--- src/rtl/alu_arbiter_if.sv ---
// Request/response channels between two requesters and the shared-ALU arbiter.
// master = requester side, slave = arbiter side.
interface alu_arbiter_if #(
   parameter int WIDTH = 32
);
   logic             req0_valid;
   logic             req0_ready;
   logic [WIDTH-1:0] req0_a;
   logic [WIDTH-1:0] req0_b;
   logic [2:0]       req0_f;
   logic             req1_valid;
   logic             req1_ready;
   logic [WIDTH-1:0] req1_a;
   logic [WIDTH-1:0] req1_b;
   logic [2:0]       req1_f;
   logic             rsp0_valid;
   logic             rsp0_ready;
   logic [WIDTH-1:0] rsp0_y;
   logic             rsp0_zero;
   logic             rsp1_valid;
   logic             rsp1_ready;
   logic [WIDTH-1:0] rsp1_y;
   logic             rsp1_zero;

   modport master (
      output req0_valid, req0_a, req0_b, req0_f, rsp0_ready,
      output req1_valid, req1_a, req1_b, req1_f, rsp1_ready,
      input  req0_ready, rsp0_valid, rsp0_y, rsp0_zero,
      input  req1_ready, rsp1_valid, rsp1_y, rsp1_zero
   );

   modport slave (
      input  req0_valid, req0_a, req0_b, req0_f, rsp0_ready,
      input  req1_valid, req1_a, req1_b, req1_f, rsp1_ready,
      output req0_ready, rsp0_valid, rsp0_y, rsp0_zero,
      output req1_ready, rsp1_valid, rsp1_y, rsp1_zero
   );
endinterface

--- src/rtl/alu_arbiter.sv ---
// Two requesters share one registered 32-bit ALU (AND/OR/SUM/SLT, optional b inversion).
// Each operation walks IDLE -> EXEC -> RESP; the response is held until taken.
module alu_arbiter #(
   parameter int WIDTH = 32,
   parameter bit FAIR  = 1'b1
) (
   input  logic          clk,
   input  logic          reset_n,
   alu_arbiter_if.slave  bus,
   output logic          busy
);
   typedef enum logic [1:0] {IDLE, EXEC, RESP} state_t;

   state_t           state_reg, state_next;
   logic [WIDTH-1:0] op_a_reg, op_b_reg, res_y_reg;
   logic [2:0]       op_f_reg;
   logic             gnt_reg, last_gnt_reg, res_zero_reg;

   logic [1:0]       req_valid, req_ready, rsp_ready, rsp_valid;
   logic             win;
   logic [WIDTH-1:0] sel_a, sel_b;
   logic [2:0]       sel_f;
   logic [WIDTH-1:0] alu_b, alu_sum, alu_y;

   assign req_valid = {bus.req1_valid, bus.req0_valid};
   assign rsp_ready = {bus.rsp1_ready, bus.rsp0_ready};

   // On a tie, round-robin favours whoever was not served last.
   always_comb begin
      win = req_valid[1];
      if (req_valid == 2'b11) begin
         win = FAIR ? ~last_gnt_reg : 1'b0;
      end
   end

   assign sel_a = win ? bus.req1_a : bus.req0_a;
   assign sel_b = win ? bus.req1_b : bus.req0_b;
   assign sel_f = win ? bus.req1_f : bus.req0_f;

   always_comb begin
      alu_b   = op_f_reg[2] ? ~op_b_reg : op_b_reg;
      alu_sum = op_a_reg + alu_b + {{(WIDTH-1){1'b0}}, op_f_reg[2]};
      case (op_f_reg[1:0])
         2'b00:   alu_y = op_a_reg & alu_b;
         2'b01:   alu_y = op_a_reg | alu_b;
         2'b10:   alu_y = alu_sum;
         default: alu_y = {{(WIDTH-1){1'b0}}, alu_sum[WIDTH-1]};
      endcase
   end

   always_comb begin
      state_next = state_reg;
      req_ready  = 2'b00;
      rsp_valid  = 2'b00;
      case (state_reg)
         IDLE: begin
            // reset_n gating keeps ready low while reset is held
            if ((|req_valid) && reset_n) begin
               req_ready[win] = 1'b1;
               state_next     = EXEC;
            end
         end
         EXEC: state_next = RESP;
         RESP: begin
            rsp_valid[gnt_reg] = 1'b1;
            if (rsp_ready[gnt_reg]) begin
               state_next = IDLE;
            end
         end
         default: state_next = IDLE;
      endcase
   end

   always_ff @(posedge clk or negedge reset_n) begin
      if (!reset_n) begin
         state_reg    <= IDLE;
         op_a_reg     <= '0;
         op_b_reg     <= '0;
         op_f_reg     <= '0;
         gnt_reg      <= 1'b0;
         last_gnt_reg <= 1'b1;
         res_y_reg    <= '0;
         res_zero_reg <= 1'b0;
      end else begin
         state_reg <= state_next;
         if (state_reg == IDLE && state_next == EXEC) begin
            op_a_reg <= sel_a;
            op_b_reg <= sel_b;
            op_f_reg <= sel_f;
            gnt_reg  <= win;
         end
         if (state_reg == EXEC) begin
            res_y_reg    <= alu_y;
            res_zero_reg <= (alu_y == '0);
         end
         if (state_reg == RESP && state_next == IDLE) begin
            last_gnt_reg <= gnt_reg;
         end
      end
   end

   assign bus.req0_ready = req_ready[0];
   assign bus.req1_ready = req_ready[1];
   assign bus.rsp0_valid = rsp_valid[0];
   assign bus.rsp1_valid = rsp_valid[1];
   assign bus.rsp0_y     = rsp_valid[0] ? res_y_reg : '0;
   assign bus.rsp1_y     = rsp_valid[1] ? res_y_reg : '0;
   assign bus.rsp0_zero  = rsp_valid[0] & res_zero_reg;
   assign bus.rsp1_zero  = rsp_valid[1] & res_zero_reg;
   assign busy           = (state_reg != IDLE);
endmodule

--- src/flat_wrapper.sv ---
// flat-port wrapper written by rule: the top's interface ports become plain ports
module alu_arbiter_flat 
#(
   parameter int WIDTH = 32,
   parameter bit FAIR  = 1'b1
)
  (clk, reset_n, busy, bus_req0_valid, bus_req0_a, bus_req0_b, bus_req0_f, bus_rsp0_ready, bus_req1_valid, bus_req1_a, bus_req1_b, bus_req1_f, bus_rsp1_ready, bus_req0_ready, bus_rsp0_valid, bus_rsp0_y, bus_rsp0_zero, bus_req1_ready, bus_rsp1_valid, bus_rsp1_y, bus_rsp1_zero);
  alu_arbiter_if #(.WIDTH(WIDTH)) bus_i ();
  input  logic clk;
  input  logic reset_n;
  output logic busy;
  input wire logic [$bits(bus_i.req0_valid)-1:0] bus_req0_valid;
  input wire logic [$bits(bus_i.req0_a)-1:0] bus_req0_a;
  input wire logic [$bits(bus_i.req0_b)-1:0] bus_req0_b;
  input wire logic [$bits(bus_i.req0_f)-1:0] bus_req0_f;
  input wire logic [$bits(bus_i.rsp0_ready)-1:0] bus_rsp0_ready;
  input wire logic [$bits(bus_i.req1_valid)-1:0] bus_req1_valid;
  input wire logic [$bits(bus_i.req1_a)-1:0] bus_req1_a;
  input wire logic [$bits(bus_i.req1_b)-1:0] bus_req1_b;
  input wire logic [$bits(bus_i.req1_f)-1:0] bus_req1_f;
  input wire logic [$bits(bus_i.rsp1_ready)-1:0] bus_rsp1_ready;
  output wire logic [$bits(bus_i.req0_ready)-1:0] bus_req0_ready;
  output wire logic [$bits(bus_i.rsp0_valid)-1:0] bus_rsp0_valid;
  output wire logic [$bits(bus_i.rsp0_y)-1:0] bus_rsp0_y;
  output wire logic [$bits(bus_i.rsp0_zero)-1:0] bus_rsp0_zero;
  output wire logic [$bits(bus_i.req1_ready)-1:0] bus_req1_ready;
  output wire logic [$bits(bus_i.rsp1_valid)-1:0] bus_rsp1_valid;
  output wire logic [$bits(bus_i.rsp1_y)-1:0] bus_rsp1_y;
  output wire logic [$bits(bus_i.rsp1_zero)-1:0] bus_rsp1_zero;
  assign bus_i.req0_valid = bus_req0_valid;
  assign bus_i.req0_a = bus_req0_a;
  assign bus_i.req0_b = bus_req0_b;
  assign bus_i.req0_f = bus_req0_f;
  assign bus_i.rsp0_ready = bus_rsp0_ready;
  assign bus_i.req1_valid = bus_req1_valid;
  assign bus_i.req1_a = bus_req1_a;
  assign bus_i.req1_b = bus_req1_b;
  assign bus_i.req1_f = bus_req1_f;
  assign bus_i.rsp1_ready = bus_rsp1_ready;
  assign bus_req0_ready = bus_i.req0_ready;
  assign bus_rsp0_valid = bus_i.rsp0_valid;
  assign bus_rsp0_y = bus_i.rsp0_y;
  assign bus_rsp0_zero = bus_i.rsp0_zero;
  assign bus_req1_ready = bus_i.req1_ready;
  assign bus_rsp1_valid = bus_i.rsp1_valid;
  assign bus_rsp1_y = bus_i.rsp1_y;
  assign bus_rsp1_zero = bus_i.rsp1_zero;
  alu_arbiter #(.WIDTH(WIDTH), .FAIR(FAIR)) u_core (.clk(clk), .reset_n(reset_n), .bus(bus_i), .busy(busy));
endmodule
--- config.mk ---
export PLATFORM = ihp-sg13g2
export DESIGN_NAME = alu_arbiter_flat
export DESIGN_NICKNAME = d
export VERILOG_FILES = /design/src/rtl/alu_arbiter_if.sv /design/src/rtl/alu_arbiter.sv /design/src/flat_wrapper.sv
export SDC_FILE = /design/constraint.sdc
export NUM_CORES = 1
export LEC_CHECK = 0
export ABC_AREA = 1
export BUFFER_PORTS_ARGS = -buffer_cell sg13g2_buf_2
export CAP_MARGIN = 20
export CORE_MARGIN = 25
export CORE_UTILIZATION = 40
export CTS_CLUSTER_SIZE = 5
export DETAILED_ROUTE_END_ITERATION = 10
export MAX_ROUTING_LAYER = Metal4
export PLACE_DENSITY = 0.66
export SYNTH_ARGS = -nofsm -noshare
export SYNTH_HDL_FRONTEND = slang
export SYNTH_SLANG_ARGS = --single-unit
--- constraint.sdc ---
create_clock -name clk -period 2.9 [get_ports clk]
set_clock_uncertainty 0.1 [all_clocks]
set_input_delay 0.145 -clock clk [delete_from_list [all_inputs] [get_ports clk]]
set_output_delay 0.145 -clock clk [all_outputs]
set_load 0.05 [all_outputs]
--- ihp-sg13g2_excerpts/config.mk ---
# Excerpt of ihp-sg13g2/config.mk
# The design's config.mk overrides what is set with ?=.
export DONT_USE_CELLS += \
sg13g2_lgcp_1 \
sg13g2_sighold \
sg13g2_slgcp_1 \
sg13g2_dfrbp_2
export IO_PLACER_V ?= Metal2
export IO_PLACER_H ?= Metal3
export MIN_ROUTING_LAYER    ?= Metal2
export MAX_ROUTING_LAYER    ?= Metal5
--- ihp-sg13g2_excerpts/tech.lef ---
# Excerpt of ihp-sg13g2/lef/sg13g2_tech.lef
LAYER Metal1
  TYPE ROUTING ;
  DIRECTION HORIZONTAL ;
  PITCH 0.42 ;
  WIDTH 0.16 ;
END Metal1
LAYER Metal2
  TYPE ROUTING ;
  DIRECTION VERTICAL ;
  PITCH 0.48 ;
  WIDTH 0.20 ;
END Metal2
LAYER Metal3
  TYPE ROUTING ;
  DIRECTION HORIZONTAL ;
  PITCH 0.42 ;
  WIDTH 0.20 ;
END Metal3
LAYER Metal4
  TYPE ROUTING ;
  DIRECTION VERTICAL ;
  PITCH 0.48 ;
  WIDTH 0.20 ;
END Metal4
LAYER Metal5
  TYPE ROUTING ;
  DIRECTION HORIZONTAL ;
  PITCH 0.42 ;
  WIDTH 0.20 ;
END Metal5
# Excerpt of ihp-sg13g2/lef/sg13g2_stdcell.lef
SITE CoreSite
  CLASS CORE ;
  SIZE 0.48 BY 3.78 ;
END CoreSite
--- ihp-sg13g2_excerpts/setRC.tcl ---
# Excerpt of ihp-sg13g2/setRC.tcl
# kohm/um and pF/um, for estimates until the routed wires are extracted.
set_layer_rc -layer Metal2 -resistance 2.53519E-03 -capacitance 1.69121E-04
set_layer_rc -layer Metal3 -resistance 1.54329E-03 -capacitance 1.82832E-04
set_layer_rc -layer Metal4 -resistance 6.31424E-04 -capacitance 1.66454E-04
set_layer_rc -layer Metal5 -resistance 6.84051E-04 -capacitance 8.57431E-05
set_wire_rc -signal -resistance 2.07259E-03 -capacitance 1.73072E-04
set_wire_rc -clock -resistance 2.48603E-03 -capacitance 1.44812E-04
--- ihp-sg13g2_excerpts/cells.lib ---
/* An excerpt, not the whole library; the values are those that the flow read. Cells: for some kinds
   of gate, the type with the most instances after synthesis (run 1). It also covers part of the
   worst setup path after layout (run 1). Delay tables are given for some arcs of that path, cut to
   the rows and columns near its slews and loads. Of an arc's conditions, only those that set its
   delay on the path are kept. Everything else is left out. */
/* ihp-sg13g2/lib/sg13g2_stdcell_typ_1p20V_25C.lib */
library (sg13g2_stdcell_typ_1p20V_25C) {
  delay_model : table_lookup;
  capacitive_load_unit (1,pf);
  leakage_power_unit : "1pW";
  time_unit : "1ns";
  voltage_unit : "1V";
  input_threshold_pct_fall : 50;
  input_threshold_pct_rise : 50;
  nom_temperature : 25;
  nom_voltage : 1.2;
  output_threshold_pct_fall : 50;
  output_threshold_pct_rise : 50;
  slew_lower_threshold_pct_fall : 20;
  slew_lower_threshold_pct_rise : 20;
  slew_upper_threshold_pct_fall : 80;
  slew_upper_threshold_pct_rise : 80;
  operating_conditions (sg13g2_stdcell_typ_1p20V_25C) {
    process : 1;
    temperature : 25;
    voltage : 1.2;
  }
  lu_table_template (TIMING_DELAY_7x7ds1) {
    variable_1 : input_net_transition;
    variable_2 : total_output_net_capacitance;
  }
  cell (sg13g2_a21oi_2) {
    area : 14.5152;
    pin (Y) {
      direction : "output";
      function : "!((A1*A2)+B1)";
      max_capacitance : 0.6;
      timing () {
        related_pin : "B1";
        timing_sense : negative_unate;
        timing_type : combinational;
        when : "(A1 * !A2)";
        cell_fall (TIMING_DELAY_7x7ds1) {
          index_1 ("0.0186, 0.0966");
          index_2 ("0.001, 0.0468");
          values ( \
            "0.0200406, 0.0739098", \
            "0.0394624, 0.119988" \
          );
        }
      }
    }
    pin (A1) {
      direction : "input";
      capacitance : 0.00581304;
    }
    pin (A2) {
      direction : "input";
      capacitance : 0.00608028;
    }
    pin (B1) {
      direction : "input";
      capacitance : 0.00564011;
    }
  }
  cell (sg13g2_dfrbpq_1) {
    area : 48.9888;
    cell_leakage_power : 510.516;
    pin (Q) {
      direction : "output";
      function : "IQ";
      max_capacitance : 0.3;
    }
    pin (CLK) {
      direction : "input";
      capacitance : 0.00276968;
    }
    pin (D) {
      direction : "input";
      capacitance : 0.00141962;
    }
    pin (RESET_B) {
      direction : "input";
      capacitance : 0.00508666;
    }
    ff (IQ,IQN) {
      clear : "RESET_B'";
      clocked_on : "CLK";
      next_state : "D";
    }
  }
  cell (sg13g2_dfrbpq_2) {
    area : 50.8032;
    pin (Q) {
      direction : "output";
      function : "IQ";
      max_capacitance : 0.6;
      timing () {
        related_pin : "CLK";
        timing_sense : non_unate;
        timing_type : rising_edge;
        cell_fall (TIMING_DELAY_7x7ds1) {
          index_1 ("0.0186, 0.0966");
          index_2 ("0.001, 0.0468");
          values ( \
            "0.166796, 0.229169", \
            "0.204373, 0.266674" \
          );
        }
      }
    }
    pin (CLK) {
      direction : "input";
      capacitance : 0.00277906;
    }
    pin (D) {
      direction : "input";
      capacitance : 0.00142328;
    }
    pin (RESET_B) {
      direction : "input";
      capacitance : 0.00513072;
    }
    ff (IQ,IQN) {
      clear : "RESET_B'";
      clocked_on : "CLK";
      next_state : "D";
    }
  }
  cell (sg13g2_inv_1) {
    area : 5.4432;
    cell_leakage_power : 63.0032;
    pin (Y) {
      direction : "output";
      function : "!(A)";
      max_capacitance : 0.3;
    }
    pin (A) {
      direction : "input";
      capacitance : 0.00286745;
    }
  }
  cell (sg13g2_nand2_1) {
    area : 7.2576;
    cell_leakage_power : 81.2456;
    pin (Y) {
      direction : "output";
      function : "!(A*B)";
      max_capacitance : 0.3;
    }
    pin (A) {
      direction : "input";
      capacitance : 0.00288593;
    }
    pin (B) {
      direction : "input";
      capacitance : 0.00297812;
    }
  }
  cell (sg13g2_nand3_1) {
    area : 9.072;
    pin (Y) {
      direction : "output";
      function : "!(A*B*C)";
      max_capacitance : 0.3;
      timing () {
        related_pin : "C";
        timing_sense : negative_unate;
        timing_type : combinational;
        cell_fall (TIMING_DELAY_7x7ds1) {
          index_1 ("0.0186, 0.0966, 0.174");
          index_2 ("0.001, 0.0234");
          values ( \
            "0.0571511, 0.192513", \
            "0.0828929, 0.223763", \
            "0.099889, 0.250183" \
          );
        }
      }
    }
    pin (A) {
      direction : "input";
      capacitance : 0.00287977;
    }
    pin (B) {
      direction : "input";
      capacitance : 0.00300949;
    }
    pin (C) {
      direction : "input";
      capacitance : 0.00297917;
    }
  }
  cell (sg13g2_nor2_1) {
    area : 7.2576;
    cell_leakage_power : 82.9235;
    pin (Y) {
      direction : "output";
      function : "!(A+B)";
      max_capacitance : 0.3;
    }
    pin (A) {
      direction : "input";
      capacitance : 0.00304068;
    }
    pin (B) {
      direction : "input";
      capacitance : 0.00291906;
    }
  }
  cell (sg13g2_nor2_2) {
    area : 10.8864;
    pin (Y) {
      direction : "output";
      function : "!(A+B)";
      max_capacitance : 0.3;
      timing () {
        related_pin : "A";
        timing_sense : negative_unate;
        timing_type : combinational;
        cell_rise (TIMING_DELAY_7x7ds1) {
          index_1 ("0.0966, 0.174");
          index_2 ("0.001, 0.0234");
          values ( \
            "0.0627281, 0.136898", \
            "0.0745904, 0.16073" \
          );
        }
      }
    }
    pin (A) {
      direction : "input";
      capacitance : 0.00580332;
    }
    pin (B) {
      direction : "input";
      capacitance : 0.00560432;
    }
  }
  cell (sg13g2_o21ai_1) {
    area : 9.072;
    pin (Y) {
      direction : "output";
      function : "!((A1+A2)*B1)";
      max_capacitance : 0.3;
      timing () {
        related_pin : "A2";
        timing_sense : negative_unate;
        timing_type : combinational;
        cell_fall (TIMING_DELAY_7x7ds1) {
          index_1 ("0.0186, 0.0966, 0.174");
          index_2 ("0.001, 0.0234, 0.039");
          values ( \
            "0.0393224, 0.133673, 0.19786", \
            "0.0625656, 0.168741, 0.233757", \
            "0.0752713, 0.197652, 0.26575" \
          );
        }
      }
    }
    pin (A1) {
      direction : "input";
      capacitance : 0.00337155;
    }
    pin (A2) {
      direction : "input";
      capacitance : 0.0033406;
    }
    pin (B1) {
      direction : "input";
      capacitance : 0.00320963;
    }
  }
}
The excerpt's cells in the synthesized netlist (run 1)
cells by type
  cell              number  total area (sq um)
  nand2_1           269     1,952.3
  nor2_1            181     1,313.6
  inv_1             122     664.1
  dfrbpq_1          104     5,094.8
  nand3_1           84      762.0
  o21ai_1           84      762.0
  a21oi_2           1       14.5
  nor2_2            1       10.9
  other types (22)  265     2,737.6
  total             1,111   13,311.9

Cell delays on the worst setup path of the routed design (run 1)
Extracted parasitics: loads include the wires, and delays are computed at the effective capacitance, not at the whole load.

start of the path
  path kind = register to register
  clock arrival at the launching flip-flop = 0.3014 ns

arc by arc
  cell           arc     edges       wire delay to the input (ns)  input slew (ns)  load (pF)  arc delay (ns)
  dfrbpq_2       CLK->Q  rise->fall  0.0000                        0.0292           0.0369     0.2205
  xnor2_1        A->Y    fall->fall  0.0002                        0.0691           0.0148     0.1537
  nor2_2         A->Y    fall->rise  0.0002                        0.1055           0.0112     0.0984
  a21oi_2        B1->Y   rise->fall  0.0001                        0.0686           0.0087     0.0444
  nand2_2        A->Y    fall->rise  0.0000                        0.0480           0.0076     0.0383
  nand3_1        A->Y    rise->fall  0.0000                        0.0381           0.0076     0.0911
  nand3_1        A->Y    fall->rise  0.0001                        0.0855           0.0081     0.0715
  nand3_1        A->Y    rise->fall  0.0001                        0.0582           0.0101     0.1147
  nand2_2        A->Y    fall->rise  0.0001                        0.1076           0.0091     0.0568
  nand3_1        A->Y    rise->fall  0.0001                        0.0440           0.0095     0.1056
  nand2_2        A->Y    fall->rise  0.0001                        0.1037           0.0086     0.0550
  nand3_1        A->Y    rise->fall  0.0001                        0.0425           0.0130     0.1266
  (+5 left out)  -       -           -                             -                -          -
  nand3_1        A->Y    rise->fall  0.0000                        0.0433           0.0113     0.1166
  nand2_2        A->Y    fall->rise  0.0001                        0.1203           0.0096     0.0600
  nand3_1        A->Y    rise->fall  0.0001                        0.0468           0.0096     0.1068
  nand2_1        A->Y    fall->rise  0.0000                        0.1018           0.0044     0.0578
  o21ai_1        A2->Y   rise->fall  0.0000                        0.0549           0.0154     0.1141
  nor2_1         A->Y    fall->rise  0.0003                        0.1074           0.0040     0.0864
  nand3_1        B->Y    rise->fall  0.0000                        0.0592           0.0086     0.1140
  nor3_2         C->Y    fall->rise  0.0001                        0.0977           0.0046     0.0866
  nand3_1        C->Y    rise->fall  0.0000                        0.0768           0.0080     0.1197
  nor3_2         C->Y    fall->rise  0.0001                        0.0986           0.0063     0.0946
  nand3_1        A->Y    rise->fall  0.0001                        0.0859           0.0040     0.0854
  nand2_1        A->Y    fall->rise  0.0000                        0.0670           0.0018     0.0384

end of the path
  data arrival time = 2.9916 ns
  required time = 2.9828 ns
  setup slack = -0.0087 ns

==> results of run 1 <==
[final cells by class]
class,count,area (µm²),share of cell area (%)
timing repair buffer,453,4810,26.0
sequential,104,5100,27.6
clock inverter,8,43.5,0.236
multi-input combinational,827,7100,38.5
clock buffer,17,749,4.06
inverter,122,664,3.60
[cell families (layout without fill, tap and decap cells)]
group | after synthesis | after routing
AND/OR/NAND/NOR | 616 | 616
buffers and inverters | 180 | 600
AO/OA/AOI/OAI | 172 | 172
flip-flops | 104 | 104
XOR/XNOR | 39 | 39
[timing repair]
item	in CTS	in global routing
pin swaps	1	8
endpoints found under the hold margin	71	0
hold buffers	125	0
setup buffers	2	9
gates resized for setup	7	20
endpoints found under the setup margin	1	7
[path summary, 6_finish.rpt]
check / from / end / slack [ns] / cells past startpoint
worst min-delay path: bus_req0_b[14] / u_core.op_b_reg[14]$_DFFE_PN0P_ / 0.003 / 3
worst max-delay path: u_core.op_f_reg[2]$_DFFE_PN0P_ / u_core.res_zero_reg$_DFFE_PN0P_ / -0.009 / 28
min in group asynchronous: reset_n / u_core.op_b_reg[29]$_DFFE_PN0P_ / 0.36 / 2
worst max register to register: u_core.op_f_reg[2]$_DFFE_PN0P_ / u_core.res_zero_reg$_DFFE_PN0P_ / -0.009 / 28
worst min register to register: u_core.res_zero_reg$_DFFE_PN0P_ / u_core.res_zero_reg$_DFFE_PN0P_ / 0.19 / 2
max in group asynchronous: reset_n / u_core.res_y_reg[9]$_DFFE_PN0P_ / 1.39 / 6
[worst min-delay path, cell delays in order]
cell     delay, ns
buf_2         0.06
a21oi_1       0.09
o21ai_1       0.07
[per-layer routing]
metal	global-route usage [%]	wire [µm]	vias up
Metal5	-	0	-
Metal4	0.256	765	0
Metal3	15.7	17700	106
Metal2	18.3	16600	3460
Metal1	-	-	4405
[report_power, final]
part / internal [mW] / total, mW / switching (mW)
clock network: 0.835 / 1.25 / 0.413
logic: 1.99 / 4.83 / 2.84
registers: 2.82 / 3.09 / 0.273
[per-stage QoR]
stage                     total power, mW  hold WS [ns]  area, µm²  TNS (ns)  std cells
final                                9.18       0.00272      18500  -0.00872       1531
after CTS                            9.06      0.000161      18300         0       1522
after detailed placement             7.32         0.190      15400    -0.123       1370
after global placement               7.27         0.188      15400   -0.0431       1370
after global routing                 9.88       0.00705      18500     -1.06       1531
after floorplan                      6.24         0.142      13300         0       1111
[cells in the final DEF (no fill, tap or decap), types with 16 or more instances in the layout]
cell,instances
inv_1,130
nand2_1,259
nor2b_1,31
dlygate4sd3_1,125
nor2_1,177
nand2_2,22
dfrbpq_1,103
nand3_1,84
a21oi_1,69
buf_2,214
o21ai_1,84
xor2_1,33
buf_16,16
buf_1,114
==> flow_metrics.env, run 1 <==
export IMPL_synth_most_common_cell="nand2_1"
export IMPL_gp_congestion=0.712
export IMPL_taps=0
export IMPL_failed_checks="fanout limit, setup timing"
export IMPL_ys_seq_elements=104
export IMPL_drv_fanout=1
export IMPL_die_h_um=232
export IMPL_cp_arrival_ns=2.99
export IMPL_finalMaxSlewViolations=0
export IMPL_outcome="finished with violations"
export IMPL_layout_nets=1665
export IMPL_ys_top_cells_by_count="nand2_1 (269), nor2_1 (181), inv_1 (122)"
export IMPL_root_buffer="buf_8"
export IMPL_initial_core_util_pct=41.2
export IMPL_crit_type="reg2reg"
export IMPL_max_freq_ghz=0.344
export IMPL_n_antenna_cell=0
export IMPL_synth_ff_type="dfrbpq_1"
export IMPL_vias_per_cell=5.21
export IMPL_p_leak_nw=992
export IMPL_setup_slack_ns=-0.00872
export IMPL_drcViolationCount=0
export IMPL_clkTransAtPathRegs_ns=0.03
export IMPL_antenna_found_initial=0
export IMPL_final_core_util_pct=57.1
export IMPL_synthTopCellsByArea="dfrbpq_1 (38%), nand2_1 (15%), nor2_1 (9.9%)"
export IMPL_p_per_area_nw_per_um2=497
export IMPL_worst_pin_slew_ns=0.390
export IMPL_critPathTopFamily="simple AND/OR/NAND/NOR gates"
export IMPL_cp_num_buf_inv=0
export IMPL_required_ns=2.98
export IMPL_die_width_um=232
export IMPL_synth_compound_area_share_pct=12.1
export IMPL_drt_pre_antenna_iters=5
export IMPL_slew_headroom_pct=84.4
export IMPL_grt_max_degree=17
export IMPL_drt_antenna_violating_nets=0
export IMPL_critPathLaunchType="flip-flop"
export IMPL_drtIter0Drc=283
export IMPL_finalHoldViolations=0
export IMPL_grt_setup_unrepaired="yes"
export IMPL_ys_seq_area_share_pct=38.3
export IMPL_yosysTopAreaCell="dfrbpq_1"
export IMPL_h_tree_depth=4
export IMPL_numCtsBuffers=17
export IMPL_ys_types=30
export IMPL_synth_xor_xnor_area_share_pct=4.25
export IMPL_n_fill_cell=1826
export IMPL_wire_per_inst_um=22.9
export IMPL_min_period_over_period_pct=100
export IMPL_hpwlAfterDp_um=28000
export IMPL_worst_setup_path_end_kind="flip-flop"
export IMPL_die_area_um2=54000
export IMPL_routed_wl_um=35100
export IMPL_grt_use_total_pct=11.8
export IMPL_cp_slowest_stage_delay_ns=0.22
export IMPL_port_buffers=210
export IMPL_synthMuxAreaShare_pct=0
export IMPL_dp_slack_ns=-0.123
export IMPL_grt_pass1_vias=8472
export IMPL_yosysTopAreaCellShare_pct=38.3
export IMPL_grt_overflow=0
export IMPL_grt_pass1_wl_um=53700
export IMPL_ir_worst_vdd_mv=16.0
export IMPL_synthesis_instances=1111
export IMPL_rows=47
export IMPL_crit_path_frequent_cell="nand3_1"
export IMPL_synth_simple_gate_area_share_pct=36.2
export IMPL_syn_nets=1251
export IMPL_netlist_area_um2=13300
export IMPL_core_um2=32300
export IMPL_crit_slowest_cell="dfrbpq_2"
export IMPL_clk_latency_ns=0.31
export IMPL_synth_comb_area_leader="simple AND/OR/NAND/NOR gates"
export IMPL_drive_gt1_share_pct=17.8
export IMPL_min_path_type="in2reg"
export IMPL_yosysWarnings=1
export IMPL_cts_tree="done"
export IMPL_drv_cap=0
export IMPL_clock_path_buffers=2
export IMPL_setup_viol=1
export IMPL_cts_sinks=104
export IMPL_vias=7971
export IMPL_period_needed_ns=2.91
export IMPL_syn_to_final_growth_pct=38.7
export IMPL_cp_max_fo=7
export IMPL_syn_avg_cell_area_um2=12.0
export IMPL_num_io_pins=211
Note: power is estimated with default switching activity, not from simulation.
==> inputs of run 2 (changes only) <==
--- a/config.mk
+++ b/config.mk
@@ -6,8 +6,8 @@
 export NUM_CORES = 1
 export LEC_CHECK = 0
 export ABC_AREA = 1
+export ABC_CLOCK_PERIOD_IN_PS = 2900
 export BUFFER_PORTS_ARGS = -buffer_cell sg13g2_buf_2
-export CAP_MARGIN = 20
 export CORE_MARGIN = 25
 export CORE_UTILIZATION = 40
 export CTS_CLUSTER_SIZE = 5
==> constraint.sdc (replaced) <==
create_clock -name clk -period 2.9 [get_ports clk]
set_clock_uncertainty 0.1 [all_clocks]
set_input_delay 0.145 -clock clk [delete_from_list [all_inputs] [get_ports clk]]
set_output_delay 0.145 -clock clk [all_outputs]
set_load 0.005 [all_outputs]
==> run 2 against run 1 <==
Compared with the run above: worst setup slack better by 0.020 ns; final area hardly changed; final cell count increased by 0.39%; critical endpoint unchanged; largest power group unchanged; critical path type unchanged; register-to-register slack gained 0.02 ns; the run ends with fanout limit unresolved; worst hold slack improved by 0.0070 ns.
==> flow_metrics.env, run 2 (synthesis gave the netlist of run 1 again) <==
export IMPL_outcome="finished with violations"
export IMPL_failed_checks="fanout limit"
export IMPL_taps=0
export IMPL_die_h_um=232
export IMPL_drt_antenna_violating_nets=0
export IMPL_h_tree_depth=4
export IMPL_port_buffers=210
export IMPL_numCtsBuffers=17
export IMPL_clk_latency_ns=0.30
export IMPL_layoutNonFillerInstCount=1537
export IMPL_drv_cap=0
export IMPL_clock_path_buffers=2
export IMPL_syn_to_final_growth_pct=38.7
export IMPL_worst_setup_path_end_kind="flip-flop"
export IMPL_p_per_area_nw_per_um2=487
export IMPL_grt_pass1_vias=8415
export IMPL_cp_slowest_stage_delay_ns=0.22
export IMPL_r2r_end="u_core.res_zero_reg$_DFFE_PN0P_"
export IMPL_vias_per_cell=5.20
export IMPL_grt_use_total_pct=11.7
export IMPL_layout_nets=1671
export IMPL_cp_endpoint="u_core.res_zero_reg$_DFFE_PN0P_"
export IMPL_gp_congestion=0.722
export IMPL_placed_cells=1377
export IMPL_cts_sinks=104
export IMPL_critPathLaunchType="flip-flop"
export IMPL_multi_input_area_um2=7070
export IMPL_max_freq_ghz=0.346
export IMPL_cp_max_fo=8
export IMPL_drcViolationCount=0
export IMPL_r2r_slack_ns=0.01
export IMPL_n_fill_cell=1837
export IMPL_min_path_type="in2reg"
export IMPL_cp_num_cells=29
export IMPL_regArea_um2=5100
export IMPL_ir_worst_vdd_mv=11.9
export IMPL_antenna_found_initial=0
export IMPL_drive_gt1_share_pct=17.3
export IMPL_rows=47
export IMPL_initial_core_util_pct=41.2
export IMPL_critPathTopFamily="simple AND/OR/NAND/NOR gates"
export IMPL_crit_path_frequent_cell="nand3_1"
export IMPL_routed_wl_um=34900
export IMPL_hpwlAfterDp_um=28200
export IMPL_cts_tree="done"
export IMPL_clkTransAtPathRegs_ns=0.03
export IMPL_num_io_pins=211
export IMPL_drv_fanout=1
export IMPL_root_buffer="buf_8"
export IMPL_die_width_um=232
export IMPL_slew_headroom_pct=79.9
export IMPL_cp_arrival_ns=2.98
export IMPL_grt_overflow=0
export IMPL_final_common_cell="nand2_1"
export IMPL_crit_slowest_cell="dfrbpq_2"
export IMPL_vias=7993
export IMPL_reg2reg_depth=29
export IMPL_worstReg2RegStart="u_core.op_f_reg[2]$_DFFE_PN0P_"
export IMPL_finalMaxSlewViolations=0
export IMPL_setup_viol=0
export IMPL_grt_pass1_wl_um=53300
export IMPL_p_leak_nw=989
export IMPL_drt_pre_antenna_iters=4
export IMPL_tns_ns=0
export IMPL_cp_num_buf_inv=1
export IMPL_grt_setup_unrepaired="yes"
export IMPL_n_antenna_cell=0
export IMPL_final_core_util_pct=57.1
export IMPL_core_um2=32300
export IMPL_layout_common_cells="nand2_1 (260), buf_2 (212), nor2_1 (179), inv_1 (129), buf_1 (124)"
export IMPL_drtIter0Drc=307
export IMPL_period_needed_ns=2.89
export IMPL_wire_per_inst_um=22.7
export IMPL_dp_slack_ns=-0.0804
export IMPL_worst_pin_slew_ns=0.504
export IMPL_required_ns=2.99
export IMPL_setup_slack_ns=0.0111
export IMPL_critPathLaunch="u_core.op_f_reg[2]$_DFFE_PN0P_"
export IMPL_die_area_um2=54000
export IMPL_min_period_over_period_pct=99.6
export IMPL_hold_ws_ns=0.00970
export IMPL_crit_type="reg2reg"
export IMPL_grt_max_degree=17
export IMPL_finalHoldViolations=0
==> run 2: changes by cell type in the layout (fill, tap and decap cells not counted), sizes merged <==
cell         before  now
dlygate4sd3     125  122
buf             345  354
==> run 2: how the worst min path moves through the flow <==
stage | from | depth (start not counted) | to | slack, ns
5_1_grt | bus_req1_b[16] | 4 | u_core.op_b_reg[16]$_DFFE_PN0P_ | 0.002
2_1_floorplan | reset_n | 0 | u_core.gnt_reg$_DFFE_PN0P_ | 0.14
3_3_place_gp | u_core.op_b_reg[12]$_DFFE_PN0P_ | 2 | u_core.op_b_reg[12]$_DFFE_PN0P_ | 0.19
3_5_place_dp | u_core.op_b_reg[17]$_DFFE_PN0P_ | 2 | u_core.op_b_reg[17]$_DFFE_PN0P_ | 0.19
6_report | bus_req1_b[29] | 4 | u_core.op_b_reg[29]$_DFFE_PN0P_ | 0.01
4_1_cts | bus_req1_b[20] | 4 | u_core.op_b_reg[20]$_DFFE_PN0P_ | 0.002
==> run 2: worst min-delay path, cell delays in order <==
cell and delay (ns):
buf_2 0.06, nor2b_1 0.07, a21oi_1 0.05, o21ai_1 0.05
==> run 2: layout make-up <==
cell class                 count  share of cell area, %
inverter                     122                   3.61
multi-input combinational    827                   38.3
clock buffer                  17                   4.06
sequential                   104                   27.6
timing repair buffer         459                   26.2
clock inverter                 8                  0.236
==> run 2: timing repair <==
| item | CTS | global route |
|---|---|---|
| setup endpoints to repair | 1 | 8 |
| resized for setup | 2 | 20 |
| endpoints found under the hold margin | 69 | 0 |
| hold buffers | 122 | 0 |
| pin swaps | 1 | 12 |
| setup buffers | 3 | 11 |
==> run 2: power by group <==
group | switching (mW) | total (mW) | internal (mW)
clock network | 0.417 | 1.25 | 0.835
logic | 2.65 | 4.65 | 2.00
registers | 0.275 | 3.10 | 2.82
total | 3.34 | 8.99 | 5.65
==> run 2: per-layer routing <==
| metal | wire length [µm] | track usage [%] | up-vias |
|---|---|---|---|
| Metal2 | 16800 | 18.3 | 3498 |
| Metal3 | 17700 | 15.6 | 81 |
| Metal4 | 434 | 0 | 0 |
| Metal5 | 0 | - | - |
| Metal1 | - | - | 4414 |
==> run 2: stage by stage <==
step	power, mW	instance area, µm²
after floorplan	6.02	13300
after global placement	7.10	15500
after detailed placement	7.15	15500
after CTS	8.85	18300
after global routing	9.67	18500
final	8.99	18500
==> inputs of run 3 (changes only) <==
--- a/config.mk
+++ b/config.mk
@@ -5,15 +5,15 @@
 export SDC_FILE = /design/constraint.sdc
 export NUM_CORES = 1
 export LEC_CHECK = 0
-export ABC_AREA = 1
 export ABC_CLOCK_PERIOD_IN_PS = 2900
 export BUFFER_PORTS_ARGS = -buffer_cell sg13g2_buf_2
+export CAP_MARGIN = 10
 export CORE_MARGIN = 25
 export CORE_UTILIZATION = 40
 export CTS_CLUSTER_SIZE = 5
 export DETAILED_ROUTE_END_ITERATION = 10
 export MAX_ROUTING_LAYER = Metal4
-export PLACE_DENSITY = 0.66
+export PLACE_DENSITY = 0.63
 export SYNTH_ARGS = -nofsm -noshare
 export SYNTH_HDL_FRONTEND = slang
 export SYNTH_SLANG_ARGS = --single-unit
==> run 3 against run 2 <==
Compared with the run above: the run still ends with fanout limit unresolved; synthesized cell count is 40% higher; first-iteration DRC count up 140%; non-clock buffer count rose by 216; sequential cell count is the same; count of clock-buffer cells in the layout did not move; register-to-register slack better by 0.03 ns; die area up 32%; largest cell class unchanged; area after synthesis rose by 42%; maximum frequency grew 1.2%.
==> flow_metrics.env, run 3 <==
export IMPL_layout_nets=2220
export IMPL_reg2reg_depth=17
export IMPL_vias=12800
export IMPL_finalHoldViolations=0
export IMPL_wl_metal3_um=27800
export IMPL_taps=0
export IMPL_synth_most_common_cell="o21ai_1"
export IMPL_yosysTopAreaCellShare_pct=27.0
export IMPL_period_needed_ns=2.85
export IMPL_worstReg2RegStart="u_core.op_f_reg[2]$_DFFE_PN0P_"
export IMPL_metal4_wirelength_um=2160
export IMPL_synth_ff_type="dfrbpq_1"
export IMPL_crit_slowest_cell="a221oi_1"
export IMPL_numCtsBuffers=17
export IMPL_slew_headroom_pct=72.1
export IMPL_initial_core_util_pct=40.5
export IMPL_root_buffer="buf_8"
export IMPL_r2r_end="u_core.res_zero_reg$_DFFE_PN0P_"
export IMPL_cp_arrival_ns=2.95
export IMPL_r2r_slack_ns=0.05
export IMPL_clk_latency_ns=0.31
export IMPL_ys_seq_elements=104
export IMPL_grt_max_degree=17
export IMPL_h_tree_depth=4
export IMPL_path_cells="buf_2, inv_2, nor2_1, nor2_1, a221oi_1, buf_1, a221oi_1, buf_2, a221oi_1, nor2_1, a21oi_1, or4_1, mux2_1, a221oi_1, nand4_1, nor4_2, a21o_1"
export IMPL_worst_setup_path_end_kind="flip-flop"
export IMPL_final_core_util_pct=53.7
export IMPL_drv_cap=0
export IMPL_rows=57
export IMPL_drv_fanout=1
export IMPL_gp_congestion=0.684
export IMPL_die_h_um=267
export IMPL_hold_ws_ns=0.143
export IMPL_grt_pass1_wl_um=83700
export IMPL_setup_viol=0
export IMPL_drtIter0Drc=730
export IMPL_routed_wl_um=54700
export IMPL_wl_metal2_um=24700
export IMPL_synthTopCellsByArea="dfrbpq_1 (27%), o21ai_1 (9.6%), a22oi_1 (5.6%)"
export IMPL_clock_path_buffers=2
export IMPL_failed_checks="fanout limit"
export IMPL_worst_pin_slew_ns=0.699
export IMPL_die_width_um=267
export IMPL_grt_pass1_vias=12700
export IMPL_syn_avg_cell_area_um2=12.2
export IMPL_crit_path_frequent_cell="a221oi_1"
export IMPL_placed_cells=1909
export IMPL_netlist_area_um2=18900
export IMPL_cp_max_fo=8
export IMPL_drt_pre_antenna_iters=5
export IMPL_final_common_cell="buf_1"
export IMPL_cts_sinks=104
export IMPL_hpwlAfterDp_um=42900
export IMPL_layoutNonFillerInstCount=2086
export IMPL_layout_common_cells="buf_1 (285), buf_2 (242), o21ai_1 (200), dlygate4sd3_1 (137), inv_1 (123)"
export IMPL_max_freq_ghz=0.350
export IMPL_grt_overflow=0
export IMPL_drt_antenna_violating_nets=0
export IMPL_antenna_found_initial=0
export IMPL_wire_per_inst_um=26.2
export IMPL_critPathLaunchType="flip-flop"
export IMPL_drive_gt1_share_pct=14.0
export IMPL_cp_num_buf_inv=4
export IMPL_vias_per_cell=6.16
export IMPL_die_area_um2=71400
export IMPL_ys_top_cells_by_count="o21ai_1 (200), buf_1 (129), inv_1 (115)"
export IMPL_syn_to_final_growth_pct=32.6
export IMPL_min_period_over_period_pct=98.4
export IMPL_min_path_type="in2async"
export IMPL_ys_types=35
export IMPL_yosysTopAreaCell="dfrbpq_1"
export IMPL_cts_tree="done"
export IMPL_grt_use_total_pct=13.5
export IMPL_grt_setup_unrepaired="yes"
export IMPL_drcViolationCount=0
export IMPL_ys_seq_area_share_pct=27.0
export IMPL_cp_slowest_stage_delay_ns=0.24
export IMPL_outcome="finished with violations"
export IMPL_num_io_pins=211
export IMPL_finalMaxSlewViolations=0
export IMPL_syn_nets=1693
export IMPL_n_antenna_cell=0
export IMPL_yosysWarnings=1
export IMPL_core_um2=46600
export IMPL_crit_type="reg2reg"
export IMPL_port_buffers=210
export IMPL_required_ns=3.00
export IMPL_clkTransAtPathRegs_ns=0.03
export IMPL_synthesis_instances=1553
export IMPL_critPathTopFamily="compound AO/OA/AOI/OAI gates"
==> run 3: changes by cell type in the layout (fill, tap and decap cells not counted), moves of 24 or more <==
cell	before	now
buf_1	124	285
nand2_1	260	103
o21ai_1	84	200
a22oi_1	9	97
and2_1	15	94
nor2_1	179	101
a21o_1	4	37
xnor2_1	6	38
a221oi_1	3	33
buf_2	212	242
nand2b_1	5	34
nor3_1	6	32
nor4_1	1	26
mux2_1	0	24
==> run 3: through the flow <==
stage          cell area [µm²]  setup WS (ns)   TNS (ns)
2_1_floorplan            18900          0.232          0
4_1_cts                  24800        0.00601          0
3_3_place_gp             21800         0.0586          0
3_5_place_dp             21800      -0.000113  -0.000113
5_1_grt                  25000         -0.165     -0.319
6_report                 25000         0.0452          0
==> run 3: layer usage <==
| layer | track usage [%] | part of all wire, % | vias up |
|---|---|---|---|
| Metal2 | 21.3 | 45 | 5896 |
| Metal4 | 0.155 | 3.9 | 0 |
| Metal1 | - | - | 6526 |
| Metal3 | 17.9 | 51 | 420 |
| Metal5 | - | 0 | - |
==> run 3: how the worst max path moves through the flow <==
stage	slack, ns	end	cells past startpoint	start
2_1_floorplan	0.23	u_core.res_zero_reg$_DFFE_PN0P_	17	u_core.op_f_reg[2]$_DFFE_PN0P_
3_3_place_gp	0.06	u_core.res_zero_reg$_DFFE_PN0P_	19	u_core.op_f_reg[2]$_DFFE_PN0P_
3_5_place_dp	-0.0001	u_core.res_zero_reg$_DFFE_PN0P_	17	u_core.op_f_reg[2]$_DFFE_PN0P_
4_1_cts	0.006	u_core.res_zero_reg$_DFFE_PN0P_	19	u_core.op_f_reg[2]$_DFFE_PN0P_
5_1_grt	-0.16	u_core.res_zero_reg$_DFFE_PN0P_	17	u_core.op_f_reg[2]$_DFFE_PN0P_
6_report	0.05	u_core.res_zero_reg$_DFFE_PN0P_	17	u_core.op_f_reg[2]$_DFFE_PN0P_
==> run 3: timing repair <==
action | in CTS | in global routing
endpoints found under the setup margin | 1 | 3
resized for setup | 0 | 22
hold buffers | 137 | 0
endpoints found under the hold margin | 69 | 0
pin swaps | 1 | 22
setup buffers | 1 | 14
==> run 3: cell type report <==
cell class                 instances  area [µm²]
clock buffer                      17         749
sequential                       104        5100
fill                            2753       21600
clock inverter                     8        43.5
multi-input combinational       1166       11800
inverter                         116         633
timing repair buffer             675        6720
==> run 3: cell families after synthesis <==
family	after synthesis	synth area share [%]
compound gates	463	24.9
xor+xnor	68	5.23
buf+inv	283	11.0
flops	104	27.0
mux	24	2.31
simple gates	611	29.5
Power of run 3 is left out: the tool's default activity adds up to more than one toggle a clock period on the data nets, which glitch-free logic cannot reach.
